This run uses the ASAP7 PDK with modified .lib files. The gates' delay, capacitance and power values were changed, so the results differ from those of the original ASAP7. The other PDK files (.lef, .gds, wire RC) are unchanged.

File: config.mk
export PLATFORM = asap7
export DESIGN_NAME = acq_sequencer_flat
export DESIGN_NICKNAME = d
export VERILOG_FILES = /design/src/rtl/acq_seq_pkg.sv /design/src/rtl/acq_sequencer_if.sv /design/src/rtl/acq_sequencer_phase_counter.sv /design/src/rtl/acq_sequencer.sv /design/src/flat_wrapper.sv
export SDC_FILE = /design/constraint.sdc
export NUM_CORES = 1
export LEC_CHECK = 0
export ABC_AREA = 1
export ABC_CLOCK_PERIOD_IN_PS = 600
export BC_NLDM_LIB_FILES = /design/modified/asap7sc7p5t_AO_RVT_FF_nldm_211120.lib /design/modified/asap7sc7p5t_INVBUF_RVT_FF_nldm_220122.lib /design/modified/asap7sc7p5t_OA_RVT_FF_nldm_211120.lib /design/modified/asap7sc7p5t_SIMPLE_RVT_FF_nldm_211120.lib /design/modified/asap7sc7p5t_SEQ_RVT_FF_nldm_220123.lib
export BUFFER_PORTS_ARGS = -buffer_cell BUFx2_ASAP7_75t_R
export CORE_MARGIN = 1
export CORE_UTILIZATION = 40
export CORNER = BC
export CTS_CLUSTER_SIZE = 20
export DETAILED_ROUTE_END_ITERATION = 12
export GPL_TIMING_DRIVEN = 0
export HOLD_SLACK_MARGIN = 12.0
export SKIP_LAST_GASP = 1
export SLEW_MARGIN = 30
export SYNTH_ARGS = -nofsm -noshare
export SYNTH_HDL_FRONTEND = slang
export SYNTH_SLANG_ARGS = --single-unit
File: constraint.sdc
# times in ps, capacitances in fF
create_clock -name adc_data_clk -period 600 [get_ports adc_data_clk]
set_input_delay 120 -clock adc_data_clk [delete_from_list [all_inputs] [get_ports adc_data_clk]]
set_output_delay 120 -clock adc_data_clk [all_outputs]
set_load 2 [all_outputs]
File: src/rtl/acq_seq_pkg.sv
// Shared types for the acquisition sequencer: state encoding, default widths
// and the small decode helpers used by the top level.
package acq_seq_pkg;

   localparam int CNT_W_DEF = 16;
   localparam int RX_W_DEF  = 32;

   typedef enum logic [2:0] {
      S_IDLE  = 3'd0,
      S_ARMED = 3'd1,
      S_TX    = 3'd2,
      S_DELAY = 3'd3,
      S_RX    = 3'd4,
      S_GAP   = 3'd5,
      S_DONE  = 3'd6
   } acq_state_e;

   // Debug pins carry the raw state code so a scope trace reads directly.
   function automatic logic [2:0] state_dbg_enc(input acq_state_e s);
      return 3'(s);
   endfunction

   function automatic logic is_busy(input acq_state_e s);
      return (s inside {S_TX, S_DELAY, S_RX, S_GAP, S_DONE});
   endfunction

endpackage

File: src/rtl/acq_sequencer_if.sv
// Host-side configuration/trigger bundle and DAC/FIFO control outputs of the
// acquisition sequencer.
interface acq_sequencer_if
   import acq_seq_pkg::*;
#(
   parameter int CNT_W = CNT_W_DEF,
   parameter int RX_W  = RX_W_DEF
);
   logic [CNT_W-1:0] cfg_tx_cycles;
   logic [CNT_W-1:0] cfg_rx_delay;
   logic [RX_W-1:0]  cfg_rx_samples;
   logic [CNT_W-1:0] cfg_gap;
   logic [CNT_W-1:0] cfg_shots;
   logic             acq_start;
   logic             acq_abort;
   logic             ready_in;
   logic             fifo_prog_full;

   logic             tx_en;
   logic             fifo_wr_en;
   logic             busy;
   logic             acq_done;
   logic             aborted;
   logic             overflow;
   logic [CNT_W-1:0] shot_idx;
   logic [2:0]       state_dbg;

   modport master (
      output cfg_tx_cycles, cfg_rx_delay, cfg_rx_samples, cfg_gap, cfg_shots,
             acq_start, acq_abort, ready_in, fifo_prog_full,
      input  tx_en, fifo_wr_en, busy, acq_done, aborted, overflow,
             shot_idx, state_dbg
   );

   modport slave (
      input  cfg_tx_cycles, cfg_rx_delay, cfg_rx_samples, cfg_gap, cfg_shots,
             acq_start, acq_abort, ready_in, fifo_prog_full,
      output tx_en, fifo_wr_en, busy, acq_done, aborted, overflow,
             shot_idx, state_dbg
   );
endinterface

File: src/rtl/acq_sequencer_phase_counter.sv
// Loadable down-counter; terminal flag is high while the count sits at zero.
// Loading length-1 on phase entry makes the phase last exactly 'length' clocks.
module acq_phase_counter #(
   parameter int W = 16
) (
   input  logic         clk_i,
   input  logic         rst_i,
   input  logic         load_i,
   input  logic [W-1:0] load_val_i,
   output logic         term_o
);
   logic [W-1:0] cnt_q;

   always_ff @(posedge clk_i) begin
      if (rst_i)               cnt_q <= '0;
      else if (load_i)         cnt_q <= load_val_i;
      else if (cnt_q != '0)    cnt_q <= cnt_q - W'(1);
   end

   assign term_o = (cnt_q == '0);
endmodule

File: src/rtl/acq_sequencer.sv
// Triggered multi-shot acquisition sequencer: TX window, TX-to-RX delay, exact
// length FIFO write window and inter-shot gap, repeated for the latched shot count.
module acq_sequencer
   import acq_seq_pkg::*;
#(
   parameter int CNT_W = CNT_W_DEF,
   parameter int RX_W  = RX_W_DEF
) (
   input  logic            adc_data_clk,
   input  logic            reset,
   acq_sequencer_if.slave  bus
);
   acq_state_e       state_q, state_d;

   logic [CNT_W-1:0] tx_m1_q, delay_q, gap_q, last_shot_q, shot_idx_q;
   logic [RX_W-1:0]  samples_q;
   logic             tx_en_q, wr_en_q, busy_q, done_q, aborted_q, ovf_q;
   logic [2:0]       dbg_q;

   logic             ph_load, rx_load, ph_term, rx_term;
   logic [CNT_W-1:0] ph_val;
   logic [RX_W-1:0]  rx_val;
   logic             shot_inc, start_acc, abort_acc;

   acq_state_e       post_rx_s;
   logic             post_rx_load, post_rx_inc;
   logic [CNT_W-1:0] post_rx_val;

   function automatic logic [CNT_W-1:0] len_m1(input logic [CNT_W-1:0] v);
      return (v == '0) ? '0 : v - CNT_W'(1);
   endfunction

   acq_phase_counter #(.W(CNT_W)) u_ph_cnt (
      .clk_i      (adc_data_clk),
      .rst_i      (reset),
      .load_i     (ph_load),
      .load_val_i (ph_val),
      .term_o     (ph_term)
   );

   acq_phase_counter #(.W(RX_W)) u_rx_cnt (
      .clk_i      (adc_data_clk),
      .rst_i      (reset),
      .load_i     (rx_load),
      .load_val_i (rx_val),
      .term_o     (rx_term)
   );

   // Successor of the RX window; also used when RX is skipped entirely.
   always_comb begin
      post_rx_s    = S_DONE;
      post_rx_load = 1'b0;
      post_rx_inc  = 1'b0;
      post_rx_val  = tx_m1_q;
      if (gap_q != '0) begin
         post_rx_s    = S_GAP;
         post_rx_load = 1'b1;
         post_rx_val  = gap_q - CNT_W'(1);
      end else if (shot_idx_q != last_shot_q) begin
         post_rx_s    = S_TX;
         post_rx_load = 1'b1;
         post_rx_inc  = 1'b1;
      end
   end

   always_comb begin
      state_d   = state_q;
      ph_load   = 1'b0;
      ph_val    = '0;
      rx_load   = 1'b0;
      rx_val    = '0;
      shot_inc  = 1'b0;
      start_acc = 1'b0;
      abort_acc = 1'b0;
      case (state_q)
         S_IDLE:
            if (bus.ready_in && !bus.fifo_prog_full) state_d = S_ARMED;
         S_ARMED:
            if (!bus.ready_in) state_d = S_IDLE;
            else if (bus.acq_start && !bus.acq_abort) begin
               start_acc = 1'b1;
               state_d   = S_TX;
               ph_load   = 1'b1;
               ph_val    = len_m1(bus.cfg_tx_cycles);
            end
         S_TX:
            if (ph_term) begin
               if (delay_q != '0) begin
                  state_d = S_DELAY;
                  ph_load = 1'b1;
                  ph_val  = delay_q - CNT_W'(1);
               end else if (samples_q != '0) begin
                  state_d = S_RX;
                  rx_load = 1'b1;
                  rx_val  = samples_q - RX_W'(1);
               end else begin
                  state_d  = post_rx_s;
                  ph_load  = post_rx_load;
                  ph_val   = post_rx_val;
                  shot_inc = post_rx_inc;
               end
            end
         S_DELAY:
            if (ph_term) begin
               if (samples_q != '0) begin
                  state_d = S_RX;
                  rx_load = 1'b1;
                  rx_val  = samples_q - RX_W'(1);
               end else begin
                  state_d  = post_rx_s;
                  ph_load  = post_rx_load;
                  ph_val   = post_rx_val;
                  shot_inc = post_rx_inc;
               end
            end
         S_RX:
            if (rx_term) begin
               state_d  = post_rx_s;
               ph_load  = post_rx_load;
               ph_val   = post_rx_val;
               shot_inc = post_rx_inc;
            end
         S_GAP:
            if (ph_term) begin
               if (shot_idx_q == last_shot_q) state_d = S_DONE;
               else begin
                  state_d  = S_TX;
                  ph_load  = 1'b1;
                  ph_val   = tx_m1_q;
                  shot_inc = 1'b1;
               end
            end
         S_DONE:  state_d = S_IDLE;
         default: state_d = S_IDLE;
      endcase

      if (bus.acq_abort && is_busy(state_q)) begin
         state_d   = S_IDLE;
         abort_acc = 1'b1;
         ph_load   = 1'b0;
         rx_load   = 1'b0;
         shot_inc  = 1'b0;
      end
   end

   // Outputs are decoded from the next state so each phase output lines up
   // with the cycle the state register enters that phase.
   always_ff @(posedge adc_data_clk) begin
      if (reset) begin
         state_q     <= S_IDLE;
         tx_en_q     <= 1'b0;
         wr_en_q     <= 1'b0;
         busy_q      <= 1'b0;
         done_q      <= 1'b0;
         aborted_q   <= 1'b0;
         ovf_q       <= 1'b0;
         dbg_q       <= 3'd0;
         shot_idx_q  <= '0;
         tx_m1_q     <= '0;
         delay_q     <= '0;
         gap_q       <= '0;
         last_shot_q <= '0;
         samples_q   <= '0;
      end else begin
         state_q   <= state_d;
         tx_en_q   <= (state_d == S_TX);
         wr_en_q   <= (state_d == S_RX) && !bus.fifo_prog_full;
         busy_q    <= is_busy(state_d);
         done_q    <= (state_d == S_DONE);
         aborted_q <= abort_acc;
         dbg_q     <= state_dbg_enc(state_d);
         if (start_acc) begin
            tx_m1_q     <= len_m1(bus.cfg_tx_cycles);
            delay_q     <= bus.cfg_rx_delay;
            samples_q   <= bus.cfg_rx_samples;
            gap_q       <= bus.cfg_gap;
            last_shot_q <= len_m1(bus.cfg_shots);
            shot_idx_q  <= '0;
            ovf_q       <= 1'b0;
         end else begin
            if (shot_inc) shot_idx_q <= shot_idx_q + CNT_W'(1);
            if ((state_d == S_RX) && bus.fifo_prog_full) ovf_q <= 1'b1;
         end
      end
   end

   assign bus.tx_en      = tx_en_q;
   assign bus.fifo_wr_en = wr_en_q;
   assign bus.busy       = busy_q;
   assign bus.acq_done   = done_q;
   assign bus.aborted    = aborted_q;
   assign bus.overflow   = ovf_q;
   assign bus.shot_idx   = shot_idx_q;
   assign bus.state_dbg  = dbg_q;
endmodule

File: src/flat_wrapper.sv
// flat-port wrapper written by rule: the top's interface ports become plain ports
module acq_sequencer_flat import acq_seq_pkg::*;
#(
   parameter int CNT_W = CNT_W_DEF,
   parameter int RX_W  = RX_W_DEF
)
  (adc_data_clk, reset, bus_cfg_tx_cycles, bus_cfg_rx_delay, bus_cfg_rx_samples, bus_cfg_gap, bus_cfg_shots, bus_acq_start, bus_acq_abort, bus_ready_in, bus_fifo_prog_full, bus_tx_en, bus_fifo_wr_en, bus_busy, bus_acq_done, bus_aborted, bus_overflow, bus_shot_idx, bus_state_dbg);
  acq_sequencer_if #(.CNT_W(CNT_W), .RX_W(RX_W)) bus_i ();
  input  logic adc_data_clk;
  input  logic reset;
  input wire logic [$bits(bus_i.cfg_tx_cycles)-1:0] bus_cfg_tx_cycles;
  input wire logic [$bits(bus_i.cfg_rx_delay)-1:0] bus_cfg_rx_delay;
  input wire logic [$bits(bus_i.cfg_rx_samples)-1:0] bus_cfg_rx_samples;
  input wire logic [$bits(bus_i.cfg_gap)-1:0] bus_cfg_gap;
  input wire logic [$bits(bus_i.cfg_shots)-1:0] bus_cfg_shots;
  input wire logic [$bits(bus_i.acq_start)-1:0] bus_acq_start;
  input wire logic [$bits(bus_i.acq_abort)-1:0] bus_acq_abort;
  input wire logic [$bits(bus_i.ready_in)-1:0] bus_ready_in;
  input wire logic [$bits(bus_i.fifo_prog_full)-1:0] bus_fifo_prog_full;
  output wire logic [$bits(bus_i.tx_en)-1:0] bus_tx_en;
  output wire logic [$bits(bus_i.fifo_wr_en)-1:0] bus_fifo_wr_en;
  output wire logic [$bits(bus_i.busy)-1:0] bus_busy;
  output wire logic [$bits(bus_i.acq_done)-1:0] bus_acq_done;
  output wire logic [$bits(bus_i.aborted)-1:0] bus_aborted;
  output wire logic [$bits(bus_i.overflow)-1:0] bus_overflow;
  output wire logic [$bits(bus_i.shot_idx)-1:0] bus_shot_idx;
  output wire logic [$bits(bus_i.state_dbg)-1:0] bus_state_dbg;
  assign bus_i.cfg_tx_cycles = bus_cfg_tx_cycles;
  assign bus_i.cfg_rx_delay = bus_cfg_rx_delay;
  assign bus_i.cfg_rx_samples = bus_cfg_rx_samples;
  assign bus_i.cfg_gap = bus_cfg_gap;
  assign bus_i.cfg_shots = bus_cfg_shots;
  assign bus_i.acq_start = bus_acq_start;
  assign bus_i.acq_abort = bus_acq_abort;
  assign bus_i.ready_in = bus_ready_in;
  assign bus_i.fifo_prog_full = bus_fifo_prog_full;
  assign bus_tx_en = bus_i.tx_en;
  assign bus_fifo_wr_en = bus_i.fifo_wr_en;
  assign bus_busy = bus_i.busy;
  assign bus_acq_done = bus_i.acq_done;
  assign bus_aborted = bus_i.aborted;
  assign bus_overflow = bus_i.overflow;
  assign bus_shot_idx = bus_i.shot_idx;
  assign bus_state_dbg = bus_i.state_dbg;
  acq_sequencer #(.CNT_W(CNT_W), .RX_W(RX_W)) u_core (.adc_data_clk(adc_data_clk), .reset(reset), .bus(bus_i));
endmodule
File: asap7_excerpts/config.mk
# Excerpt of asap7/config.mk
# A value set with ?= is a default, which the design's own settings replace.
export DONT_USE_CELLS          = *x1p*_ASAP7* *xp*_ASAP7*
export DONT_USE_CELLS          += SDF* ICG*
export MIN_ROUTING_LAYER       ?= M2
export MIN_CLK_ROUTING_LAYER   ?= M4
export MAX_ROUTING_LAYER       ?= M7
File: asap7_excerpts/tech.lef
# Excerpt of asap7/lef/asap7_tech_1x_201209.lef
LAYER M2
  TYPE ROUTING ;
  DIRECTION HORIZONTAL ;
  WIDTH 0.018 ;
  PITCH 0.045 0.036 ;
END M2
LAYER M3
  TYPE ROUTING ;
  DIRECTION VERTICAL ;
  PITCH 0.036 ;
  WIDTH 0.018 ;
END M3
LAYER M4
  TYPE ROUTING ;
  DIRECTION HORIZONTAL ;
  PITCH 0.048 ;
  WIDTH 0.024 ;
END M4
LAYER M5
  TYPE ROUTING ;
  DIRECTION VERTICAL ;
  PITCH 0.048 ;
  WIDTH 0.024 ;
END M5
LAYER M6
  TYPE ROUTING ;
  DIRECTION HORIZONTAL ;
  PITCH 0.064 ;
  WIDTH 0.032 ;
END M6
LAYER M7
  TYPE ROUTING ;
  DIRECTION VERTICAL ;
  PITCH 0.064 ;
  WIDTH 0.032 ;
  TYPE ROUTING ;
  DIRECTION VERTICAL ;
END M7
# Excerpt of asap7/lef/asap7sc7p5t_28_R_1x_220121a.lef
SITE asap7sc7p5t
  CLASS CORE ;
  SIZE 0.054 BY 0.270 ;
END asap7sc7p5t
File: asap7_excerpts/setRC.tcl
# Excerpt of asap7/setRC.tcl
# Resistance in kohm and capacitance in fF, per um of wire. Final timing uses extracted values instead.
set_layer_rc -layer M2 -resistance 4.62311E-02 -capacitance 1.84542E-01
set_layer_rc -layer M3 -resistance 3.63251E-02 -capacitance 1.53955E-01
set_layer_rc -layer M4 -resistance 2.03083E-02 -capacitance 1.89434E-01
set_layer_rc -layer M5 -resistance 1.93005E-02 -capacitance 1.71593E-01
set_layer_rc -layer M6 -resistance 1.18619E-02 -capacitance 1.76146E-01
set_layer_rc -layer M7 -resistance 1.25311E-02 -capacitance 1.47030E-01
set_wire_rc -signal -resistance 3.23151E-02 -capacitance 1.73323E-01
set_wire_rc -clock -resistance 5.13971E-02 -capacitance 1.44549E-01
File: asap7_excerpts/modified/cells.lib
/* modified .lib: these are not the original PDK's values */
/* Excerpt of the modified library that the flow read. Cells: for some kinds of gate, the type with
   the most total area after synthesis of run 1. Some cells of the worst setup path after layout of
   run 1 are included. Delay tables are given for some arcs of that path, cut to the rows and
   columns near its slews and loads. The other tables are samples, cut to their first index points.
   All files have the units and conditions of the first. Other cells, attributes and tables are
   omitted. */
/* /design/modified/asap7sc7p5t_AO_RVT_FF_nldm_211120.lib (modified) */
library (asap7sc7p5t_AO_RVT_FF_nldm_211120) {
  delay_model : table_lookup;
  capacitive_load_unit (1,ff);
  leakage_power_unit : "1pW";
  time_unit : "1ps";
  voltage_unit : "1V";
  input_threshold_pct_fall : 50;
  input_threshold_pct_rise : 50;
  nom_voltage : 0.77;
  output_threshold_pct_fall : 50;
  output_threshold_pct_rise : 50;
  slew_lower_threshold_pct_fall : 10;
  slew_lower_threshold_pct_rise : 10;
  slew_upper_threshold_pct_fall : 90;
  slew_upper_threshold_pct_rise : 90;
  lu_table_template (delay_template_7x7_x1) {
    variable_1 : input_net_transition;
    variable_2 : total_output_net_capacitance;
  }
  cell (AO22x1_ASAP7_75t_R) {
    area : 0.13122;
    leakage_power () {
      value : 79.7841;
    }
    pin (Y) {
      direction : output;
      function : "(A1 * A2) + (B1 * B2)";
      timing () {
        related_pin : "A1";
        timing_sense : positive_unate;
        timing_type : combinational;
        cell_rise (delay_template_7x7_x1) {
          index_1 ("5, 10, 20");
          index_2 ("0.72, 1.44");
          values ( \
            "20.5251, 23.8072", \
            "21.7968, 25.0747", \
            "24.1998, 27.4931" \
          );
        }
      }
    }
    pin (A1) {
      direction : input;
      capacitance : 0.469087;
      rise_capacitance : 0.469087;
      fall_capacitance : 0.468822;
    }
    pin (A2) {
      direction : input;
      capacitance : 0.509735;
      rise_capacitance : 0.503477;
      fall_capacitance : 0.509735;
    }
    pin (B1) {
      direction : input;
      capacitance : 0.496619;
      rise_capacitance : 0.496619;
      fall_capacitance : 0.490752;
    }
    pin (B2) {
      direction : input;
      capacitance : 0.526726;
      rise_capacitance : 0.526726;
      fall_capacitance : 0.526074;
    }
  }
}
/* /design/modified/asap7sc7p5t_INVBUF_RVT_FF_nldm_220122.lib (modified) */
library (asap7sc7p5t_INVBUF_RVT_FF_nldm_211120) {
  lu_table_template (delay_template_7x7_x1) {
    variable_1 : input_net_transition;
    variable_2 : total_output_net_capacitance;
  }
  cell (BUFx2_ASAP7_75t_R) {
    area : 0.0729;
    leakage_power () {
      value : 110.463;
    }
    pin (Y) {
      direction : output;
      function : "A";
      timing () {
        related_pin : "A";
        timing_sense : positive_unate;
        timing_type : combinational;
        cell_rise (delay_template_7x7_x1) {
          index_1 ("5, 10");
          index_2 ("1.44, 2.88, 5.76");
          values ( \
            "10.908, 12.8739, 16.3599", \
            "12.2188, 14.1796, 17.6677" \
          );
        }
      }
    }
    pin (A) {
      direction : input;
      capacitance : 0.559731;
      rise_capacitance : 0.559731;
      fall_capacitance : 0.559405;
    }
  }
  cell (INVx1_ASAP7_75t_R) {
    area : 0.04374;
    leakage_power () {
      value : 32.9424;
    }
    pin (Y) {
      direction : output;
      function : "!A";
      timing () {
        related_pin : "A";
        timing_sense : negative_unate;
        timing_type : combinational;
        cell_rise (delay_template_7x7_x1) {
          index_1 ("5, 10");
          index_2 ("0.72, 1.44");
          values ( \
            "4.01549, 5.54232", \
            "5.15819, 6.84248" \
          );
        }
      }
    }
    pin (A) {
      direction : input;
      capacitance : 0.717902;
      rise_capacitance : 0.717862;
      fall_capacitance : 0.717902;
    }
  }
}
/* /design/modified/asap7sc7p5t_OA_RVT_FF_nldm_211120.lib (modified) */
library (asap7sc7p5t_OA_RVT_FF_nldm_211120) {
  lu_table_template (delay_template_7x7_x1) {
    variable_1 : input_net_transition;
    variable_2 : total_output_net_capacitance;
  }
  cell (OA21x2_ASAP7_75t_R) {
    area : 0.10206;
    leakage_power () {
      value : 121.945;
    }
    pin (Y) {
      direction : output;
      function : "(A1 * B) + (A2 * B)";
      timing () {
        related_pin : "A1";
        timing_sense : positive_unate;
        timing_type : combinational;
        cell_rise (delay_template_7x7_x1) {
          index_1 ("5, 10");
          index_2 ("1.44, 2.88, 5.76");
          values ( \
            "19.2517, 22.3666, 27.7022", \
            "21.0506, 24.1662, 29.4976" \
          );
        }
      }
    }
    pin (A1) {
      direction : input;
      capacitance : 0.636908;
      rise_capacitance : 0.628424;
      fall_capacitance : 0.636908;
    }
    pin (A2) {
      direction : input;
      capacitance : 0.667945;
      rise_capacitance : 0.667945;
      fall_capacitance : 0.667874;
    }
    pin (B) {
      direction : input;
      capacitance : 0.655411;
      rise_capacitance : 0.655411;
      fall_capacitance : 0.64813;
    }
  }
}
/* /design/modified/asap7sc7p5t_SIMPLE_RVT_FF_nldm_211120.lib (modified) */
library (asap7sc7p5t_SIMPLE_RVT_FF_nldm_250407) {
  lu_table_template (delay_template_7x7) {
    variable_1 : input_net_transition;
    variable_2 : total_output_net_capacitance;
  }
  power_lut_template (power_template_7x7) {
    variable_1 : input_transition_time;
    variable_2 : total_output_net_capacitance;
  }
  cell (AND3x1_ASAP7_75t_R) {
    area : 0.08748;
    cell_leakage_power : 78.0236;
    leakage_power () {
      value : 78.0236;
    }
    pin (Y) {
      direction : output;
      function : "(A * B * C)";
      timing () {
        related_pin : "A";
        timing_sense : positive_unate;
        timing_type : combinational;
        cell_rise (delay_template_7x7) {
          index_1 ("5, 10, 20");
          index_2 ("0.72, 1.44, 2.88");
          values ( \
            "20.043, 23.3005, 28.8629", \
            "21.6409, 24.8803, 30.434", \
            "24.8082, 28.0646, 33.6359" \
          );
        }
      }
    }
    pin (A) {
      direction : input;
      capacitance : 0.823186;
      rise_capacitance : 0.822052;
      fall_capacitance : 0.823186;
    }
    pin (B) {
      direction : input;
      capacitance : 0.771683;
      rise_capacitance : 0.771683;
      fall_capacitance : 0.757608;
    }
    pin (C) {
      direction : input;
      capacitance : 0.813225;
      rise_capacitance : 0.813225;
      fall_capacitance : 0.798182;
    }
  }
  cell (NAND2x1_ASAP7_75t_R) {
    area : 0.08748;
    cell_leakage_power : 50.3857;
    leakage_power () {
      value : 50.3857;
    }
    pin (Y) {
      direction : output;
      function : "(!A) + (!B)";
      timing () {
        related_pin : "A";
        timing_sense : negative_unate;
        timing_type : combinational;
        cell_rise (delay_template_7x7) {
          index_1 ("10, 20, 40");
          index_2 ("2.88, 5.76");
          values ( \
            "15.4801, 23.2308", \
            "18.9516, 26.7164", \
            "25.1285, 33.8249" \
          );
        }
      }
    }
    pin (A) {
      direction : input;
      capacitance : 1.30557;
      rise_capacitance : 1.30557;
      fall_capacitance : 1.26483;
    }
    pin (B) {
      direction : input;
      capacitance : 1.30747;
      rise_capacitance : 1.30552;
      fall_capacitance : 1.30747;
    }
  }
  cell (NAND2x2_ASAP7_75t_R) {
    area : 0.1458;
    pin (Y) {
      direction : output;
      function : "(!A) + (!B)";
      timing () {
        related_pin : "B";
        timing_sense : negative_unate;
        timing_type : combinational;
        cell_rise (delay_template_7x7) {
          index_1 ("5, 10, 20, 40");
          index_2 ("2.88, 5.76, 11.52");
          values ( \
            "8.52691, 12.5574, 20.3695", \
            "10.1423, 14.192, 22.0562", \
            "13.0944, 17.5922, 25.4823", \
            "17.274, 23.1778, 32.4255" \
          );
        }
      }
    }
    pin (A) {
      direction : input;
      capacitance : 2.5399;
      rise_capacitance : 2.5399;
      fall_capacitance : 2.46379;
    }
    pin (B) {
      direction : input;
      capacitance : 2.68833;
      rise_capacitance : 2.68372;
      fall_capacitance : 2.68833;
    }
  }
  cell (NOR2x1_ASAP7_75t_R) {
    area : 0.08748;
    cell_leakage_power : 57.3411;
    leakage_power () {
      value : 57.3411;
    }
    pin (Y) {
      direction : output;
      function : "(!A * !B)";
      timing () {
        related_pin : "A";
        timing_sense : negative_unate;
        timing_type : combinational;
        cell_fall (delay_template_7x7) {
          index_1 ("10, 20");
          index_2 ("2.88, 5.76");
          values ( \
            "10.168, 15.1867", \
            "12.4941, 17.5435" \
          );
        }
      }
      timing () {
        related_pin : "B";
        timing_sense : negative_unate;
        timing_type : combinational;
        cell_fall (delay_template_7x7) {
          index_1 ("10, 20");
          index_2 ("0.72, 1.44");
          values ( \
            "5.24937, 6.71352", \
            "6.51961, 8.45561" \
          );
        }
      }
      internal_power () {
        related_pin : "B";
        rise_power (power_template_7x7) {
          index_1 ("5, 10");
          index_2 ("0.72, 1.44");
          values ( \
            "0.518672, 0.530658", \
            "0.505345, 0.515285" \
          );
        }
      }
    }
    pin (A) {
      direction : input;
      capacitance : 1.03497;
      rise_capacitance : 1.00011;
      fall_capacitance : 1.03497;
    }
    pin (B) {
      direction : input;
      capacitance : 1.04898;
      rise_capacitance : 1.04898;
      fall_capacitance : 1.04712;
    }
  }
  cell (NOR3x1_ASAP7_75t_R) {
    area : 0.16038;
    pin (Y) {
      direction : output;
      function : "(!A * !B * !C)";
      timing () {
        related_pin : "A";
        timing_sense : negative_unate;
        timing_type : combinational;
        cell_fall (delay_template_7x7) {
          index_1 ("10, 20, 40");
          index_2 ("1.44, 2.88, 5.76");
          values ( \
            "7.38515, 10.0453, 15.1477", \
            "9.24637, 12.2932, 17.4307", \
            "11.7071, 15.661, 21.9218" \
          );
        }
      }
    }
    pin (A) {
      direction : input;
      capacitance : 1.36347;
      rise_capacitance : 1.36347;
      fall_capacitance : 1.35899;
    }
    pin (B) {
      direction : input;
      capacitance : 1.32667;
      rise_capacitance : 1.27986;
      fall_capacitance : 1.32667;
    }
    pin (C) {
      direction : input;
      capacitance : 1.28934;
      rise_capacitance : 1.23744;
      fall_capacitance : 1.28934;
    }
  }
  cell (NOR3x2_ASAP7_75t_R) {
    area : 0.2916;
    pin (Y) {
      direction : output;
      function : "(!A * !B * !C)";
      timing () {
        related_pin : "A";
        timing_sense : negative_unate;
        timing_type : combinational;
        cell_fall (delay_template_7x7) {
          index_1 ("20, 40");
          index_2 ("2.88, 5.76, 11.52");
          values ( \
            "9.4532, 12.5017, 17.685", \
            "11.9403, 15.8934, 22.1733" \
          );
        }
      }
    }
    pin (A) {
      direction : input;
      capacitance : 2.75545;
      rise_capacitance : 2.75545;
      fall_capacitance : 2.74545;
    }
    pin (B) {
      direction : input;
      capacitance : 2.69367;
      rise_capacitance : 2.59948;
      fall_capacitance : 2.69367;
    }
    pin (C) {
      direction : input;
      capacitance : 2.50029;
      rise_capacitance : 2.39867;
      fall_capacitance : 2.50029;
    }
  }
  cell (OR2x2_ASAP7_75t_R) {
    area : 0.08748;
    cell_leakage_power : 135.635;
    leakage_power () {
      value : 135.635;
    }
    pin (Y) {
      direction : output;
      function : "(A) + (B)";
      timing () {
        related_pin : "A";
        timing_sense : positive_unate;
        timing_type : combinational;
        cell_rise (delay_template_7x7) {
          index_1 ("5, 10");
          index_2 ("1.44, 2.88");
          values ( \
            "11.8555, 13.8104", \
            "13.1509, 15.1007" \
          );
        }
      }
    }
    pin (A) {
      direction : input;
      capacitance : 0.711908;
      rise_capacitance : 0.696274;
      fall_capacitance : 0.711908;
    }
    pin (B) {
      direction : input;
      capacitance : 0.709332;
      rise_capacitance : 0.709332;
      fall_capacitance : 0.708624;
    }
  }
  cell (XOR2x2_ASAP7_75t_R) {
    area : 0.16038;
    cell_leakage_power : 140.371;
    leakage_power () {
      value : 140.371;
    }
    pin (Y) {
      direction : output;
      function : "(A * !B) + (!A * B)";
      timing () {
        related_pin : "A";
        timing_sense : non_unate;
        timing_type : combinational;
        cell_rise (delay_template_7x7) {
          index_1 ("5, 10, 20");
          index_2 ("1.44, 2.88");
          values ( \
            "21.1238, 23.4879", \
            "22.4656, 24.8335", \
            "24.7992, 27.1691" \
          );
        }
      }
      internal_power () {
        related_pin : "B";
        rise_power (power_template_7x7) {
          index_1 ("5, 10");
          index_2 ("1.44, 2.88");
          values ( \
            "1.15518, 1.16724", \
            "1.14424, 1.15874" \
          );
        }
      }
    }
    pin (A) {
      direction : input;
      capacitance : 0.896243;
      rise_capacitance : 0.826847;
      fall_capacitance : 0.896243;
    }
    pin (B) {
      direction : input;
      capacitance : 0.973566;
      rise_capacitance : 0.973566;
      fall_capacitance : 0.96768;
    }
  }
}
/* /design/modified/asap7sc7p5t_SEQ_RVT_FF_nldm_220123.lib (modified) */
library (asap7sc7p5t_SEQ_RVT_FF_nldm_220123) {
  lu_table_template (delay_template_7x7) {
    variable_1 : input_net_transition;
    variable_2 : total_output_net_capacitance;
  }
  power_lut_template (passive_power_template_7x1) {
    variable_1 : input_transition_time;
  }
  cell (DFFHQNx1_ASAP7_75t_R) {
    area : 0.2916;
    leakage_power () {
      value : 167.275;
    }
    pin (QN) {
      direction : output;
      function : "IQN";
      timing () {
        related_pin : "CLK";
        timing_sense : non_unate;
        timing_type : rising_edge;
        cell_rise (delay_template_7x7) {
          index_1 ("5, 10, 20");
          index_2 ("0.72, 1.44, 2.88");
          values ( \
            "31.0545, 34.1193, 39.1303", \
            "32.5016, 35.5298, 40.5464", \
            "34.8604, 37.927, 42.937" \
          );
        }
      }
    }
    pin (CLK) {
      direction : input;
      capacitance : 0.589871;
      rise_capacitance : 0.584717;
      fall_capacitance : 0.589871;
      internal_power () {
        when : "(!D * !QN)";
        fall_power (passive_power_template_7x1) {
          index_1 ("5, 10, 20");
          values ( \
            "0.518256, 0.514073, 0.510349" \
          );
        }
      }
    }
    pin (D) {
      direction : input;
      capacitance : 0.702125;
      rise_capacitance : 0.702125;
      fall_capacitance : 0.699759;
    }
    ff (IQN,IQNN) {
      clocked_on : "CLK";
      next_state : "!D";
    }
  }
}
(results with the modified .lib)
After elaboration in Yosys (flattened, before gate mapping)
Cells that the tools add are included.
{"block": "op_classes", "n_addsub": 8, "eq_ne": 13, "muxes": 65, "reduce_logical": 22}
{"op": "$mux W16", "count": 14}
{"op": "$mux W32", "count": 6}
{"op": "$pmux W16 S5", "count": 1}
{"op": "$sub A16 B1 Y16 const B", "count": 5}
{"op": "$pmux W32 S2", "count": 1}
{"op": "$reduce_bool A32 Y1", "count": 2}
{"op": "$sub A32 B1 Y32 const B", "count": 2}
{"op": "$logic_not A16 Y1", "count": 3}
{"op": "$reduce_bool A16 Y1", "count": 3}
{"op": "$mux W3", "count": 13}
{"op": "$logic_not A32 Y1", "count": 1}
{"op": "$mux W1", "count": 26}
{"op": "$eq A3 B3 Y1 const B", "count": 6}
{"op": "$pmux W3 S6", "count": 1}
{"op": "$add A16 B1 Y16 const B", "count": 1}
{"op": "$eq A16 B16 Y1", "count": 1}
{"op": "$ne A16 B16 Y1", "count": 1}
{"op": "$eq A3 B2 Y1 const B", "count": 4}
{"op": "$reduce_bool A5 Y1", "count": 2}
{"op": "$logic_and A1 B1 Y1", "count": 5}
{"op": "$pmux W1 S5", "count": 1}
{"op": "$pmux W1 S4", "count": 1}
{"op": "$reduce_bool A2 Y1", "count": 2}
{"op": "$eq A3 B1 Y1 const B", "count": 1}
{"op": "other kinds (4)", "count": 5}
{"block": "totals", "ff_bits": 169, "input_bits": 102, "out_inout_bits": 25, "wordCells": 123}

Logic depth before layout (Yosys ltp)
Gate-level depths: netlist of run 1.
{"block": "depth", "ltp_word": 10, "depth_mapped": 18}

Modules after synthesis
Synthesis of run 1 repeated with hierarchy kept, for this count alone.
{"block": "unflattened", "hier_cells": 1710, "area_unflattened_um2": 204.310}
{"mod": "acq_sequencer", "n_inst": 1, "cells_each": 1156, "area_per_inst_um2": 135.055}
{"mod": "acq_phase_counter (u_core.u_rx_cnt)", "n_inst": 1, "cells_each": 385, "area_per_inst_um2": 48.814}
{"mod": "acq_phase_counter (u_core.u_ph_cnt)", "n_inst": 1, "cells_each": 169, "area_per_inst_um2": 20.441}

Least setup slack after synthesis of run 1
OpenSTA, ideal clock, no wires.
{"block": "synth_timing", "path_kind": "input -> register", "from": "in bus_cfg_shots[0]", "to": "reg u_core.last_shot_q[10]", "setup_ps": 13.7, "arrival_time_ps": 284.9, "required_time_ps": 586.3, "path_slack_ps": 301.4, "stages": 12, "cell_sequence": "NOR2x1 -> NAND2x1 -> NOR3x1 -> NAND2x1 -> NOR3x1 -> NAND2x2 -> NOR3x1 -> NAND2x2 -> NOR3x2 -> BUFx6f -> NOR3x1 -> OR2x2"}
{"block": "synth_between", "elab_chain_len": 2, "word_cells_on_any_way": 3, "cone_classes": "add/sub (1); mux (1); reduce/logical (1)"}
{"item": "start, declared", "line_no": "flat_wrapper.sv:15", "source": "input wire logic [$bits(bus_i.cfg_shots)-1:0] bus_cfg_shots;"}
{"item": "$sub A16 B1 Y16 or $logic_not A16 Y1 (tied branches)", "line_no": "acq_sequencer.sv:30", "source": "return (v == '0) ? '0 : v - CNT_W'(1);"}
{"item": "$mux W16 (*)", "line_no": "acq_sequencer.sv:30"}
{"item": "end signal, assigned", "line_no": "acq_sequencer.sv:177", "source": "last_shot_q <= len_m1(bus.cfg_shots);"}
{"item": "end, declared", "line_no": "acq_sequencer.sv:15", "source": "logic [CNT_W-1:0] tx_m1_q, delay_q, gap_q, last_shot_q, shot_idx_q;"}
Every way passes the cells marked *; elsewhere a longest branch is shown, timed or not.
A chain may end at the register's enable or synchronous reset.

Worst setup path after layout of run 1
{"block": "layout_timing", "from": "in bus_cfg_shots[0]", "to": "reg u_core.last_shot_q[2]"}
The elaborated chain is that of the path after synthesis.

Use of the excerpt's cells after synthesis of run 1
{"cell": "DFFHQNx1", "count": 169, "total_area_um2": 49.280}
{"cell": "NOR2x1", "count": 405, "total_area_um2": 35.429}
{"cell": "NOR3x1", "count": 114, "total_area_um2": 18.283}
{"cell": "XOR2x2", "count": 105, "total_area_um2": 16.840}
{"cell": "INVx1", "count": 238, "total_area_um2": 10.410}
{"cell": "AO22x1", "count": 79, "total_area_um2": 10.366}
{"cell": "NAND2x1", "count": 87, "total_area_um2": 7.611}
{"cell": "OA21x2", "count": 48, "total_area_um2": 4.899}
{"cell": "BUFx2", "count": 36, "total_area_um2": 2.624}
{"cell": "AND3x1", "count": 23, "total_area_um2": 2.012}
{"cell": "NAND2x2", "count": 13, "total_area_um2": 1.895}
{"cell": "OR2x2", "count": 17, "total_area_um2": 1.487}
{"cell": "NOR3x2", "count": 4, "total_area_um2": 1.166}
{"cell": "other types (24)", "count": 158, "total_area_um2": 18.794}
{"cell": "all cells", "count": 1496, "total_area_um2": 181.098}

Cell delays on the worst setup path of the routed design of run 1
Loads are pin plus wire capacitance. Wire resistance can move a delay away from a plain table lookup.
{"block": "layout_launch", "path_kind": "input -> register", "input_arrival_ps": 120.0}
{"cell": "BUFx2", "pins": "A->Y", "edge_in_out": "rise->rise", "wire_delay_in_ps": 0.0, "in_slew_ps": 0.1, "fanout": 3, "load_cap_fF": 3.46, "cell_delay_ps": 12.2, "out_arrival_ps": 132.3}
{"cell": "NOR2x1", "pins": "A->Y", "edge_in_out": "rise->fall", "wire_delay_in_ps": 0.1, "in_slew_ps": 11.5, "fanout": 3, "load_cap_fF": 3.21, "cell_delay_ps": 11.0, "out_arrival_ps": 143.4}
{"cell": "NAND2x1", "pins": "A->Y", "edge_in_out": "fall->rise", "wire_delay_in_ps": 0.3, "in_slew_ps": 15.6, "fanout": 3, "load_cap_fF": 3.00, "cell_delay_ps": 17.7, "out_arrival_ps": 161.4}
{"cell": "NOR3x1", "pins": "A->Y", "edge_in_out": "rise->fall", "wire_delay_in_ps": 0.2, "in_slew_ps": 24.3, "fanout": 3, "load_cap_fF": 3.51, "cell_delay_ps": 14.0, "out_arrival_ps": 175.6}
{"cell": "NAND2x1", "pins": "B->Y", "edge_in_out": "fall->rise", "wire_delay_in_ps": 0.4, "in_slew_ps": 19.2, "fanout": 3, "load_cap_fF": 3.61, "cell_delay_ps": 18.9, "out_arrival_ps": 194.9}
{"cell": "NOR3x1", "pins": "A->Y", "edge_in_out": "rise->fall", "wire_delay_in_ps": 0.6, "in_slew_ps": 27.5, "fanout": 3, "load_cap_fF": 4.83, "cell_delay_ps": 17.1, "out_arrival_ps": 212.6}
{"cell": "NAND2x2", "pins": "B->Y", "edge_in_out": "fall->rise", "wire_delay_in_ps": 0.5, "in_slew_ps": 24.3, "fanout": 3, "load_cap_fF": 3.47, "cell_delay_ps": 14.9, "out_arrival_ps": 227.9}
{"cell": "NOR3x1", "pins": "A->Y", "edge_in_out": "rise->fall", "wire_delay_in_ps": 0.3, "in_slew_ps": 17.5, "fanout": 2, "load_cap_fF": 3.66, "cell_delay_ps": 13.0, "out_arrival_ps": 241.2}
{"cell": "NAND2x2", "pins": "B->Y", "edge_in_out": "fall->rise", "wire_delay_in_ps": 0.2, "in_slew_ps": 19.7, "fanout": 4, "load_cap_fF": 6.44, "cell_delay_ps": 18.1, "out_arrival_ps": 259.5}
{"cell": "NOR3x2", "pins": "A->Y", "edge_in_out": "rise->fall", "wire_delay_in_ps": 0.7, "in_slew_ps": 26.5, "fanout": 5, "load_cap_fF": 7.65, "cell_delay_ps": 14.9, "out_arrival_ps": 275.2}
{"cell": "BUFx6f", "pins": "A->Y", "edge_in_out": "fall->fall", "wire_delay_in_ps": 0.4, "in_slew_ps": 21.5, "fanout": 10, "load_cap_fF": 14.63, "cell_delay_ps": 18.5, "out_arrival_ps": 294.1}
{"cell": "NOR2x1", "pins": "B->Y", "edge_in_out": "fall->rise", "wire_delay_in_ps": 0.6, "in_slew_ps": 14.8, "fanout": 1, "load_cap_fF": 1.45, "cell_delay_ps": 7.8, "out_arrival_ps": 302.4}
{"cell": "NOR2x1", "pins": "B->Y", "edge_in_out": "rise->fall", "wire_delay_in_ps": 0.2, "in_slew_ps": 10.3, "fanout": 1, "load_cap_fF": 1.15, "cell_delay_ps": 6.1, "out_arrival_ps": 308.8}
{"cell": "NOR2x1", "pins": "B->Y", "edge_in_out": "fall->rise", "wire_delay_in_ps": 0.1, "in_slew_ps": 8.1, "fanout": 1, "load_cap_fF": 0.86, "cell_delay_ps": 5.3, "out_arrival_ps": 314.2}
{"block": "layout_path_end", "arrival_time_ps": 314.3, "required_time_ps": 646.5, "path_slack_ps": 332.2}

(results with the modified .lib)
==> results of run 1 <==
[synth_stat cells, types with 2 or more instances]
library cell	n	area share (%)
OR2x2	17	0.82
NOR3x2	4	0.64
BUFx4f	2	0.13
OA211x2	5	0.32
BUFx6f	3	0.24
BUFx3	7	0.34
AOI211x1	2	0.19
AND2x2	21	1.0
AND4x1	2	0.11
NAND2x1	87	4.2
OAI21x1	6	0.39
AOI21x1	26	1.7
BUFx2	36	1.4
DFFHQNx1	169	27
NAND2x2	13	1.0
AO22x1	79	5.7
INVx1	238	5.7
INVx2	12	0.39
XNOR2x2	13	1.2
OA21x2	48	2.7
NOR3x1	114	10
AND3x1	23	1.1
OR5x1	2	0.13
NOR2x2	38	3.1
XOR2x2	105	9.3
NOR2x1	405	20
NAND3x1	2	0.18
OR4x1	8	0.45
[layer usage]
metal | global-route usage (%) | vias up
M6 | 0 | 0
M3 | 16.73 | 357
M7 | 0 | -
M2 | 19.56 | 6232
M5 | 2.132 | 0
M4 | 3.108 | 101
M1 | - | 4909
[power breakdown]
group,internal (mW),switching [mW]
Sequential,0.367,0.0504
Combinational,0.287,0.409
Clock,0.201,0.191
[worst max path at each step]
stage,startpoint,endpoint,cells past startpoint
floorplan,bus_cfg_shots[0],u_core.last_shot_q[10],12
global placement,bus_cfg_shots[0],u_core.last_shot_q[2],14
detailed placement,bus_cfg_shots[0],u_core.last_shot_q[2],14
CTS,bus_cfg_shots[0],u_core.last_shot_q[2],14
global route,bus_cfg_shots[0],u_core.last_shot_q[2],14
finish,bus_cfg_shots[0],u_core.last_shot_q[2],14
[cell type report]
class,instances,area [µm²],share of cell area (%)
buffer,49,4.170,2.079
clock buffer,25,5.190,2.588
clock inverter,7,0.5978,0.2981
inverter,253,11.37,5.671
multi-input combinational,1025,116.3,57.98
sequential,169,49.28,24.57
tap,156,4.549,2.268
timing repair buffer,125,9.113,4.544
[through the flow]
stage               utilization, %  hold WS (ps)
detailed placement           43.58         36.93
global route                 44.87         38.23
floorplan                        -         39.49
CTS                          44.87         37.23
global placement             43.58         36.57
finish                       44.87         36.97
[registers in the layout (all words and copies together), names as in the netlist]
register	flops
u_core.bus.busy	1
u_core.bus.tx_en	1
u_core.last_shot_q	16
u_core.samples_q	32
u_core.u_rx_cnt.cnt_q	32
u_core.bus.fifo_wr_en	1
u_core.tx_m1_q	16
u_core.bus.shot_idx	16
u_core.gap_q	16
u_core.bus.aborted	1
u_core.state_q	3
u_core.u_ph_cnt.cnt_q	16
u_core.delay_q	16
u_core.bus.acq_done	1
u_core.bus.overflow	1
[cell families after synthesis]
kind of cell / count (synthesis) / share of synthesized area, %
AND/OR/NAND/NOR: 739 / 42.62
buffers and inverters: 302 / 8.582
flip-flops: 169 / 27.21
AO/OA/AOI/OAI: 168 / 11.13
XOR/XNOR: 118 / 10.45
[worst register-to-register path, stage by stage (launching register included)]
cell,delay (ps)
DFFHQNx1,44
NAND2x2,18
NOR2x2,11
NAND2x2,18
NOR3x2,17
BUFx6f,19
INVx5,10
NOR3x1,11
INVx1,7
NOR2x1,11
NOR3x2,20
NOR2x2,16
BUFx12f,18
NOR2x2,13
NOR2x1,8
NOR2x2,5
==> results_dict.tcl, run 1 <==
set metrics [dict create \
    grt_use_total_pct 8.500 \
    drtAntennaViolNets 0 \
    path_class "input pin to flip-flop" \
    hold_path_class "flip-flop to flip-flop" \
    worst-path-buf-inv 2 \
    min_period_ps 267.8 \
    worstHoldEndpoint "u_core.bus.overflow" \
    m4_length_um 223 \
    place.detailed.hpwl_um 2971 \
    cts_tree "built" \
    ys_ff_latch 169 \
    synthCells 1496 \
    antennaDiodeCount 0 \
    power_density_nw_per_um2 7507 \
    crit_fanout 10 \
    grt_max_degree 17 \
    ctsResizeCount 0 \
    ys.warnings.count 1 \
    firstDrtPassIters 4 \
    whs_path_depth 3 \
    final_nets 1742 \
    placed_cells 1777 \
    start_util_pct 40.52 \
    syn_nets 1598 \
    r2r_setup_slack_ps 347 \
    clk_pin_slew_ps 12 \
    post_dp_cell_area_um2 194.8 \
    rsz0062_at_grt "no" \
    arrival_ps 314 \
    cts_buffers 17 \
    io_buffer_count 125 \
    cpMostUsedCell "NOR2x1" \
    cts_post_setup_buffers_inserted 0 \
    leakage_nw 141.3 \
    hp-start "u_core.bus.overflow" \
    ys_seq_area_share_pct 27.21 \
    finalHoldViolations 0 \
    cp.required_ps 646 \
    cts_hold_buf 0 \
    insertion_delay_ps 57 \
    viasPerCell 6.412 \
    finalNonFillerCells 1809 \
    boundaryPins 127 \
    wl_m3_um 1770 \
    grt_pass1_wl_um 5661 \
    syn-cell-area_um2 181.1 \
    relSlewSlack_pct 81.44 \
    wirelength_um 3690 \
    initialDrtViolationCount 169 \
    top_layer_used "M5" \
    h-tree-depth 4 \
    synth_area_per_cell_um2 0.1211 \
    r2r-end "u_core.bus.shot_idx[9]" \
    grt_pass1_vias 11058 \
    r2r_cells 15 \
    status "finished clean" \
    finalCritPeriodShare_pct 44.63 \
    fin_skew_ps 5.520 \
    layout-drive-gt1-share_pct 29.40 \
    critPathCaptureType "flip-flop" \
    place_congestion 0.5763 \
    final_common_cell "NOR2x1" \
    crit_family "simple AND/OR/NAND/NOR gates" \
    place_worst_setup_slack_ps 271.1 \
    slew_viol_final 0 \
    die-height_um 23.28 \
    routed-via-count 11599 \
    core_um2 446.9 \
    cts_root_buf "BUFx4" \
    worstSetupStartpointType "input pin" \
    grt_remaining_overflow 0 \
    drv_cap 0 \
    power_mw 1.505 \
    synth_flop_cell "DFFHQNx1" \
    drcViolationCount 0 \
    worst_pin_slew_ps 59.39 \
    rows 78 \
    nFillCells 2345 \
    dieArea_um2 541.8 \
    stdcell_area_um2 200.5 \
    reg2reg_from "u_core.gap_q[0]" \
    setup_viol 0 \
    cpMaxStageDelayCell "NAND2x1" \
    most-common-layout-cells "NOR2x1 (405), INVx1 (238), DFFHQNx1 (169)" \
    cts_buffer_depth 2 \
    fin_ws_ps 332.2 \
    fp.dieW_um 23.28 \
    cts_sinks 169 \
    syn_to_final_growth_pct 10.74 \
    ir_worst_vdd_mv 4.691 \
    max_stage_delay_ps 19 \
    async_flop_share_pct 0 \
    crit_path_cell_trace "BUFx2 -> NOR2x1 -> NAND2x1 -> NOR3x1 -> NAND2x1 -> NOR3x1 -> NAND2x2 -> NOR3x1 -> NAND2x2 -> NOR3x2 -> BUFx6f -> NOR2x1 -> NOR2x1 -> NOR2x1" \
    avgRoutedWirePerCell_um 2.040 \
    synth.distinct_cells 37 \
    wl_m2_um 1594 \
    final.setup.tns_ps 0 \
    max_freq_ghz 3.734 \
]
No activity file was read; power rests on OpenSTA's default activity.
==> inputs of run 2 (changes only) <==
--- a/config.mk
+++ b/config.mk
@@ -6,7 +6,7 @@
 export NUM_CORES = 1
 export LEC_CHECK = 0
 export ABC_AREA = 1
-export ABC_CLOCK_PERIOD_IN_PS = 600
+export ABC_CLOCK_PERIOD_IN_PS = 252
 export BC_NLDM_LIB_FILES = /design/modified/asap7sc7p5t_AO_RVT_FF_nldm_211120.lib /design/modified/asap7sc7p5t_INVBUF_RVT_FF_nldm_220122.lib /design/modified/asap7sc7p5t_OA_RVT_FF_nldm_211120.lib /design/modified/asap7sc7p5t_SIMPLE_RVT_FF_nldm_211120.lib /design/modified/asap7sc7p5t_SEQ_RVT_FF_nldm_220123.lib
 export BUFFER_PORTS_ARGS = -buffer_cell BUFx2_ASAP7_75t_R
 export CORE_MARGIN = 1
==> constraint.sdc (replaced) <==
# times in ps, capacitances in fF
create_clock -name adc_data_clk -period 252 [get_ports adc_data_clk]
set_input_delay 50.4 -clock adc_data_clk [delete_from_list [all_inputs] [get_ports adc_data_clk]]
set_output_delay 50.4 -clock adc_data_clk [all_outputs]
set_load 2 [all_outputs]
(results with the modified .lib)
==> run 2 against run 1 <==
Net effect:
- sequential power up 140%
- combinational power grew 150%
- setup slack got worse by 320 ps
- clock-buffer cell count stayed put
- worst hold slack lost 20 ps
- cell count rose by 4.5%
- clock skew about the same
- final area increased by 3.2%
- via count increased by 3.3%
==> results_dict.tcl, run 2 (synthesis gave the netlist of run 1 again) <==
set metrics [dict create \
    status "finished clean" \
    finalCritPeriodShare_pct 95.35 \
    fp.dieW_um 23.28 \
    post_dp_cell_area_um2 194.8 \
    grt_use_total_pct 8.553 \
    ir_worst_vdd_mv 11.18 \
    worst_pin_slew_ps 59.75 \
    slew_viol_final 0 \
    hold_path_class "input pin to flip-flop" \
    cts_buffers 17 \
    dieArea_um2 541.8 \
    drtAntennaViolNets 0 \
    power_mw 3.642 \
    grt_max_degree 17 \
    place_congestion 0.5763 \
    firstDrtPassIters 4 \
    insertion_delay_ps 58 \
    crit_fanout 10 \
    power_density_nw_per_um2 17600 \
    avgRoutedWirePerCell_um 1.974 \
    top_regs "u_core.samples_q (32), u_core.u_rx_cnt.cnt_q (32)" \
    final_common_cell "NOR2x1" \
    final_nets 1823 \
    rows 78 \
    start_util_pct 40.52 \
    grt_remaining_overflow 0 \
    finalHoldViolations 0 \
    most-common-layout-cells "NOR2x1 (405), INVx1 (238), BUFx2 (228)" \
    path_class "flip-flop to flip-flop" \
    initialDrtViolationCount 166 \
    setup_viol 0 \
    drcViolationCount 0 \
    stdcell_area_um2 206.9 \
    grt_pass1_vias 11357 \
    die-height_um 23.28 \
    cts_sinks 169 \
    worstSetupStartpointType "flip-flop" \
    grt_pass1_wl_um 5722 \
    fin_skew_ps 5.528 \
    cp.required_ps 299 \
    h-tree-depth 4 \
    cts_root_buf "BUFx4" \
    layout-drive-gt1-share_pct 33.22 \
    cts_buffer_depth 2 \
    place.detailed.hpwl_um 2971 \
    io_buffer_count 125 \
    max_freq_ghz 4.162 \
    clk_pin_slew_ps 14 \
    boundaryPins 127 \
    viasPerCell 6.340 \
    critPathCaptureType "flip-flop" \
    wirelength_um 3730 \
    leakage_nw 147.7 \
    arrival_ps 287 \
    cts_tree "built" \
    syn_to_final_growth_pct 14.27 \
    relSlewSlack_pct 81.33 \
    antennaDiodeCount 0 \
    min_period_ps 240.3 \
    routed-via-count 11982 \
    drv_cap 0 \
    core_um2 446.9 \
    final_util_pct 46.30 \
]
==> run 2: cell count changes in the layout (fill, tap and decap cells not counted) <==
cell,change
BUFx2,+67
BUFx3,+14
DFFHQNx1,-7
DFFHQNx2,+7
NAND2x1,-1
NAND2x2,+1
NOR3x1,-1
NOR3x2,+1
==> run 2: final cells by class <==
type | instances | area [µm²]
clock inverter | 7 | 0.5978
inverter | 253 | 11.37
timing repair buffer | 206 | 15.22
fill | 2359 | 240.0
clock buffer | 25 | 5.190
buffer | 49 | 4.170
sequential | 169 | 49.38
multi-input combinational | 1025 | 116.5
tap | 156 | 4.549
==> run 2: path summary, 6_finish.rpt <==
check / slack [ps] / cells past startpoint / from / endpoint
max: 12 / 16 / u_core.bus.shot_idx[10] / u_core.u_ph_cnt.cnt_q[3]
min reg2reg: 37 / 3 / u_core.bus.overflow / u_core.bus.overflow
max reg2reg: 12 / 16 / u_core.bus.shot_idx[10] / u_core.u_ph_cnt.cnt_q[3]
min: 17 / 3 / bus_cfg_rx_samples[22] / u_core.samples_q[22]
==> run 2: critical path, stage by stage (launching register included) <==
cell and delay (ps):
DFFHQNx1 50, XOR2x2 29, NOR2x1 6, INVx1 5, NOR2x1 6, NAND2x1 13
NOR2x2 13, NOR2x1 16, NOR3x1 9, INVx1 7, NOR2x1 8, NOR2x2 15
INVx4 11, BUFx6f 16, NOR2x1 7, NOR2x1 6, NOR2x1 5
==> run 2: metrics by stage <==
stage / std cells / setup slack [ps] / hold slack (ps) / setup TNS, ps
after floorplan: 1496 / 20.16 / 39.49 / 0
after global placement: 1777 / -5.375 / 36.57 / -49.27
after detailed placement: 1777 / -7.314 / 36.93 / -66.49
after CTS: 1876 / 1.660 / 14.42 / 0
after global routing: 1890 / -1.126 / 13.36 / -1.126
final: 1890 / 11.72 / 17.26 / 0
==> run 2: timing repair <==
item	in CTS	in global routing
gates resized for setup	0	9
hold buffers	67	0
hold endpoints to repair	66	0
endpoints found under the setup margin	0	27
setup buffers	0	14
==> run 2: power by group <==
group | switching (mW) | internal (mW) | total, mW | leakage (nW)
Clock | 0.456 | 0.479 | 0.935 | 6.77
Sequential | 0.120 | 0.873 | 0.993 | 31.2
Combinational | 0.995 | 0.718 | 1.71 | 110
Total | 1.57 | 2.07 | 3.64 | 148
==> run 2: routing by layer <==
layer,routed length (µm),track usage (%),up-vias
M5,97,2.050,0
M3,1799,16.91,359
M2,1619,19.76,6454
M4,213,3.029,98
M6,0,0,0
M1,-,-,5071
M7,0,0,-
==> inputs of run 3 (changes only) <==
--- a/config.mk
+++ b/config.mk
@@ -6,9 +6,10 @@
 export NUM_CORES = 1
 export LEC_CHECK = 0
 export ABC_AREA = 1
-export ABC_CLOCK_PERIOD_IN_PS = 252
+export ABC_CLOCK_PERIOD_IN_PS = 255
 export BC_NLDM_LIB_FILES = /design/modified/asap7sc7p5t_AO_RVT_FF_nldm_211120.lib /design/modified/asap7sc7p5t_INVBUF_RVT_FF_nldm_220122.lib /design/modified/asap7sc7p5t_OA_RVT_FF_nldm_211120.lib /design/modified/asap7sc7p5t_SIMPLE_RVT_FF_nldm_211120.lib /design/modified/asap7sc7p5t_SEQ_RVT_FF_nldm_220123.lib
 export BUFFER_PORTS_ARGS = -buffer_cell BUFx2_ASAP7_75t_R
+export CORE_ASPECT_RATIO = 0.9
 export CORE_MARGIN = 1
 export CORE_UTILIZATION = 40
 export CORNER = BC
==> constraint.sdc (replaced) <==
# times in ps, capacitances in fF
create_clock -name adc_data_clk -period 255 [get_ports adc_data_clk]
set_input_delay 51 -clock adc_data_clk [delete_from_list [all_inputs] [get_ports adc_data_clk]]
set_output_delay 51 -clock adc_data_clk [all_outputs]
set_load 2 [all_outputs]
(results with the modified .lib)
==> run 3 against run 2 <==
Net effect:
- cell count shrank 1.9%
- sequential share of layout area grew 0.066 points
- utilization shrank 0.087 points
- setup slack lost 3.8 ps
- non-clock buffer count shrank 24
- worst hold slack lost 3.8 ps
==> results_dict.tcl, run 3 (synthesis gave the netlist of run 1 again) <==
set metrics [dict create \
    relSlewSlack_pct 81.04 \
    nFillCells 2334 \
    most-common-layout-cells "NOR2x1 (405), INVx1 (238), BUFx2 (201)" \
    max_freq_ghz 4.047 \
    max_stage_delay_ps 48 \
    dieArea_um2 541.9 \
    grt_pass1_vias 11513 \
    final_nets 1799 \
    initialDrtViolationCount 133 \
    grt_max_degree 17 \
    final_common_cell "NOR2x1" \
    path_class "flip-flop to flip-flop" \
    fin_ws_ps 7.923 \
    drcViolationCount 0 \
    status "finished clean" \
    place.detailed.hpwl_um 3054 \
    slew_viol_final 0 \
    crit_path_cell_trace "NAND2x2 -> NOR2x1 -> NAND2x1 -> NOR3x2 -> BUFx6f -> INVx5 -> NOR3x1 -> INVx1 -> NOR2x1 -> NOR3x2 -> NOR2x2 -> BUFx12f -> NOR2x2 -> NOR2x1 -> NOR2x2" \
    grt_remaining_overflow 0 \
    combPwrFrac_pct 44.6 \
    arrival_ps 287 \
    final_util_pct 46.22 \
    wl_m2_um 1646 \
    setup_viol 0 \
    p_seq_share_pct 26.1 \
    grt_pass1_wl_um 5841 \
    power_density_nw_per_um2 18270 \
    grt_use_total_pct 8.810 \
    hold_path_class "input pin to flip-flop" \
    cts_tree "built" \
    antennaDiodeCount 0 \
    grt.m3_usage_pct 17.66 \
    fin_skew_ps 6.120 \
    cpMaxStageDelayCell "DFFHQNx2" \
    fp.dieW_um 24.43 \
    finalCritPeriodShare_pct 96.89 \
    top_regs "u_core.samples_q (32), u_core.u_rx_cnt.cnt_q (32)" \
    worstSetupStartpointType "flip-flop" \
    syn_to_final_growth_pct 13.99 \
    rows 74 \
    ir_worst_vdd_mv 7.037 \
    drtAntennaViolNets 0 \
    finalHoldViolations 0 \
    routed-via-count 11830 \
    leakage_nw 148.7 \
    p_switching_mw 1.569 \
    core_um2 446.7 \
    critPathCaptureType "flip-flop" \
    cts_buffer_depth 2 \
    wirelength_um 3800 \
    firstDrtPassIters 4 \
    cts_root_buf "BUFx8" \
    start_util_pct 40.54 \
    use_m2_pct 20.42 \
    io_buffer_count 125 \
    crit_fanout 10 \
    avgRoutedWirePerCell_um 2.050 \
    power.share.switching_pct 41.60 \
    die-height_um 22.19 \
    m4_length_um 199 \
    min_period_ps 247.1 \
    wl_m3_um 1838 \
    layout-drive-gt1-share_pct 32.18 \
    p_int_mw 2.203 \
    drv_cap 0 \
    clk_pin_slew_ps 11 \
    cts_sinks 169 \
    clockPowerShare_pct 29.2 \
    cp.required_ps 295 \
    cts_buffers 17 \
    place_worst_setup_slack_ps -2.777 \
    insertion_delay_ps 53 \
    h-tree-depth 4 \
    m4_usage_pct 2.467 \
    boundaryPins 127 \
    viasPerCell 6.381 \
    grt.busiest_layer "M2" \
    worst_pin_slew_ps 60.68 \
    place_congestion 0.5601 \
]
[run 3: changes by cell type in the layout (fill, tap and decap cells not counted), sizes merged]
cell,delta
BUF,-26
INV,-2
[run 3: area by class of cell]
type	instances	area, µm²	area share [%]
Multi-Input combinational cell	1025	116.5	56.42
Sequential cell	169	49.40	23.93
Timing Repair Buffer	182	13.50	6.540
Inverter	253	11.37	5.509
Clock buffer	23	6.794	3.291
Tap cell	148	4.316	2.091
Buffer	49	4.184	2.027
Clock inverter	5	0.4082	0.1978
[run 3: final timing paths]
path,to,cells past startpoint,slack [ps],startpoint
worst max-delay path,u_core.bus.shot_idx[14],15,8,u_core.gap_q[9]
worst min register to register,u_core.bus.overflow,3,38,u_core.bus.overflow
worst min-delay path,u_core.samples_q[20],2,13,bus_cfg_rx_samples[20]
worst max register to register,u_core.bus.shot_idx[14],15,8,u_core.gap_q[9]
[run 3: routing by layer]
layer	share of wire, %	vias up
M7	0	-
M6	0	0
M5	3.0	0
M4	5.2	110
M3	48	383
M2	43	6319
M1	-	5018
[run 3: timing repair]
| item | in CTS | in global routing |
|---|---|---|
| endpoints found under the hold margin | 40 | 1 |
| pin swaps | 0 | 5 |
| setup buffers | 0 | 16 |
| hold buffers | 40 | 1 |
| resized for setup | 1 | 10 |
| setup endpoints to repair | 3 | 37 |
[run 3: worst max-delay path: cells and delay by family (launching register included)]
| family | cells | cell delay [ps] |
|---|---|---|
| flip-flops | 1 | 48 |
| buffers and inverters | 4 | 49 |
| AND/OR/NAND/NOR | 11 | 125 |
[run 3: power by group through the flow]
stage	Combinational, mW	Sequential, mW	Clock, mW
after floorplan	1.48	0.994	0
after global placement	1.63	1.00	0
after detailed placement	1.64	1.00	0
after CTS	1.66	0.986	1.12
after global routing	1.77	0.992	1.15
final	1.68	0.985	1.10
[run 3: per-stage QoR]
step	total power, mW	area, µm²	setup TNS (ps)	cells	hold WS [ps]
2_1_floorplan	2.479	181.1	0	1496	39.49
3_3_place_gp	2.637	194.5	-3.256	1769	36.80
3_5_place_dp	2.647	194.5	-13.62	1769	37.61
4_1_cts	3.770	204.7	0	1837	12.71
5_1_grt	3.915	206.4	-1.469	1854	12.09
6_report	3.772	206.4	0	1854	13.49
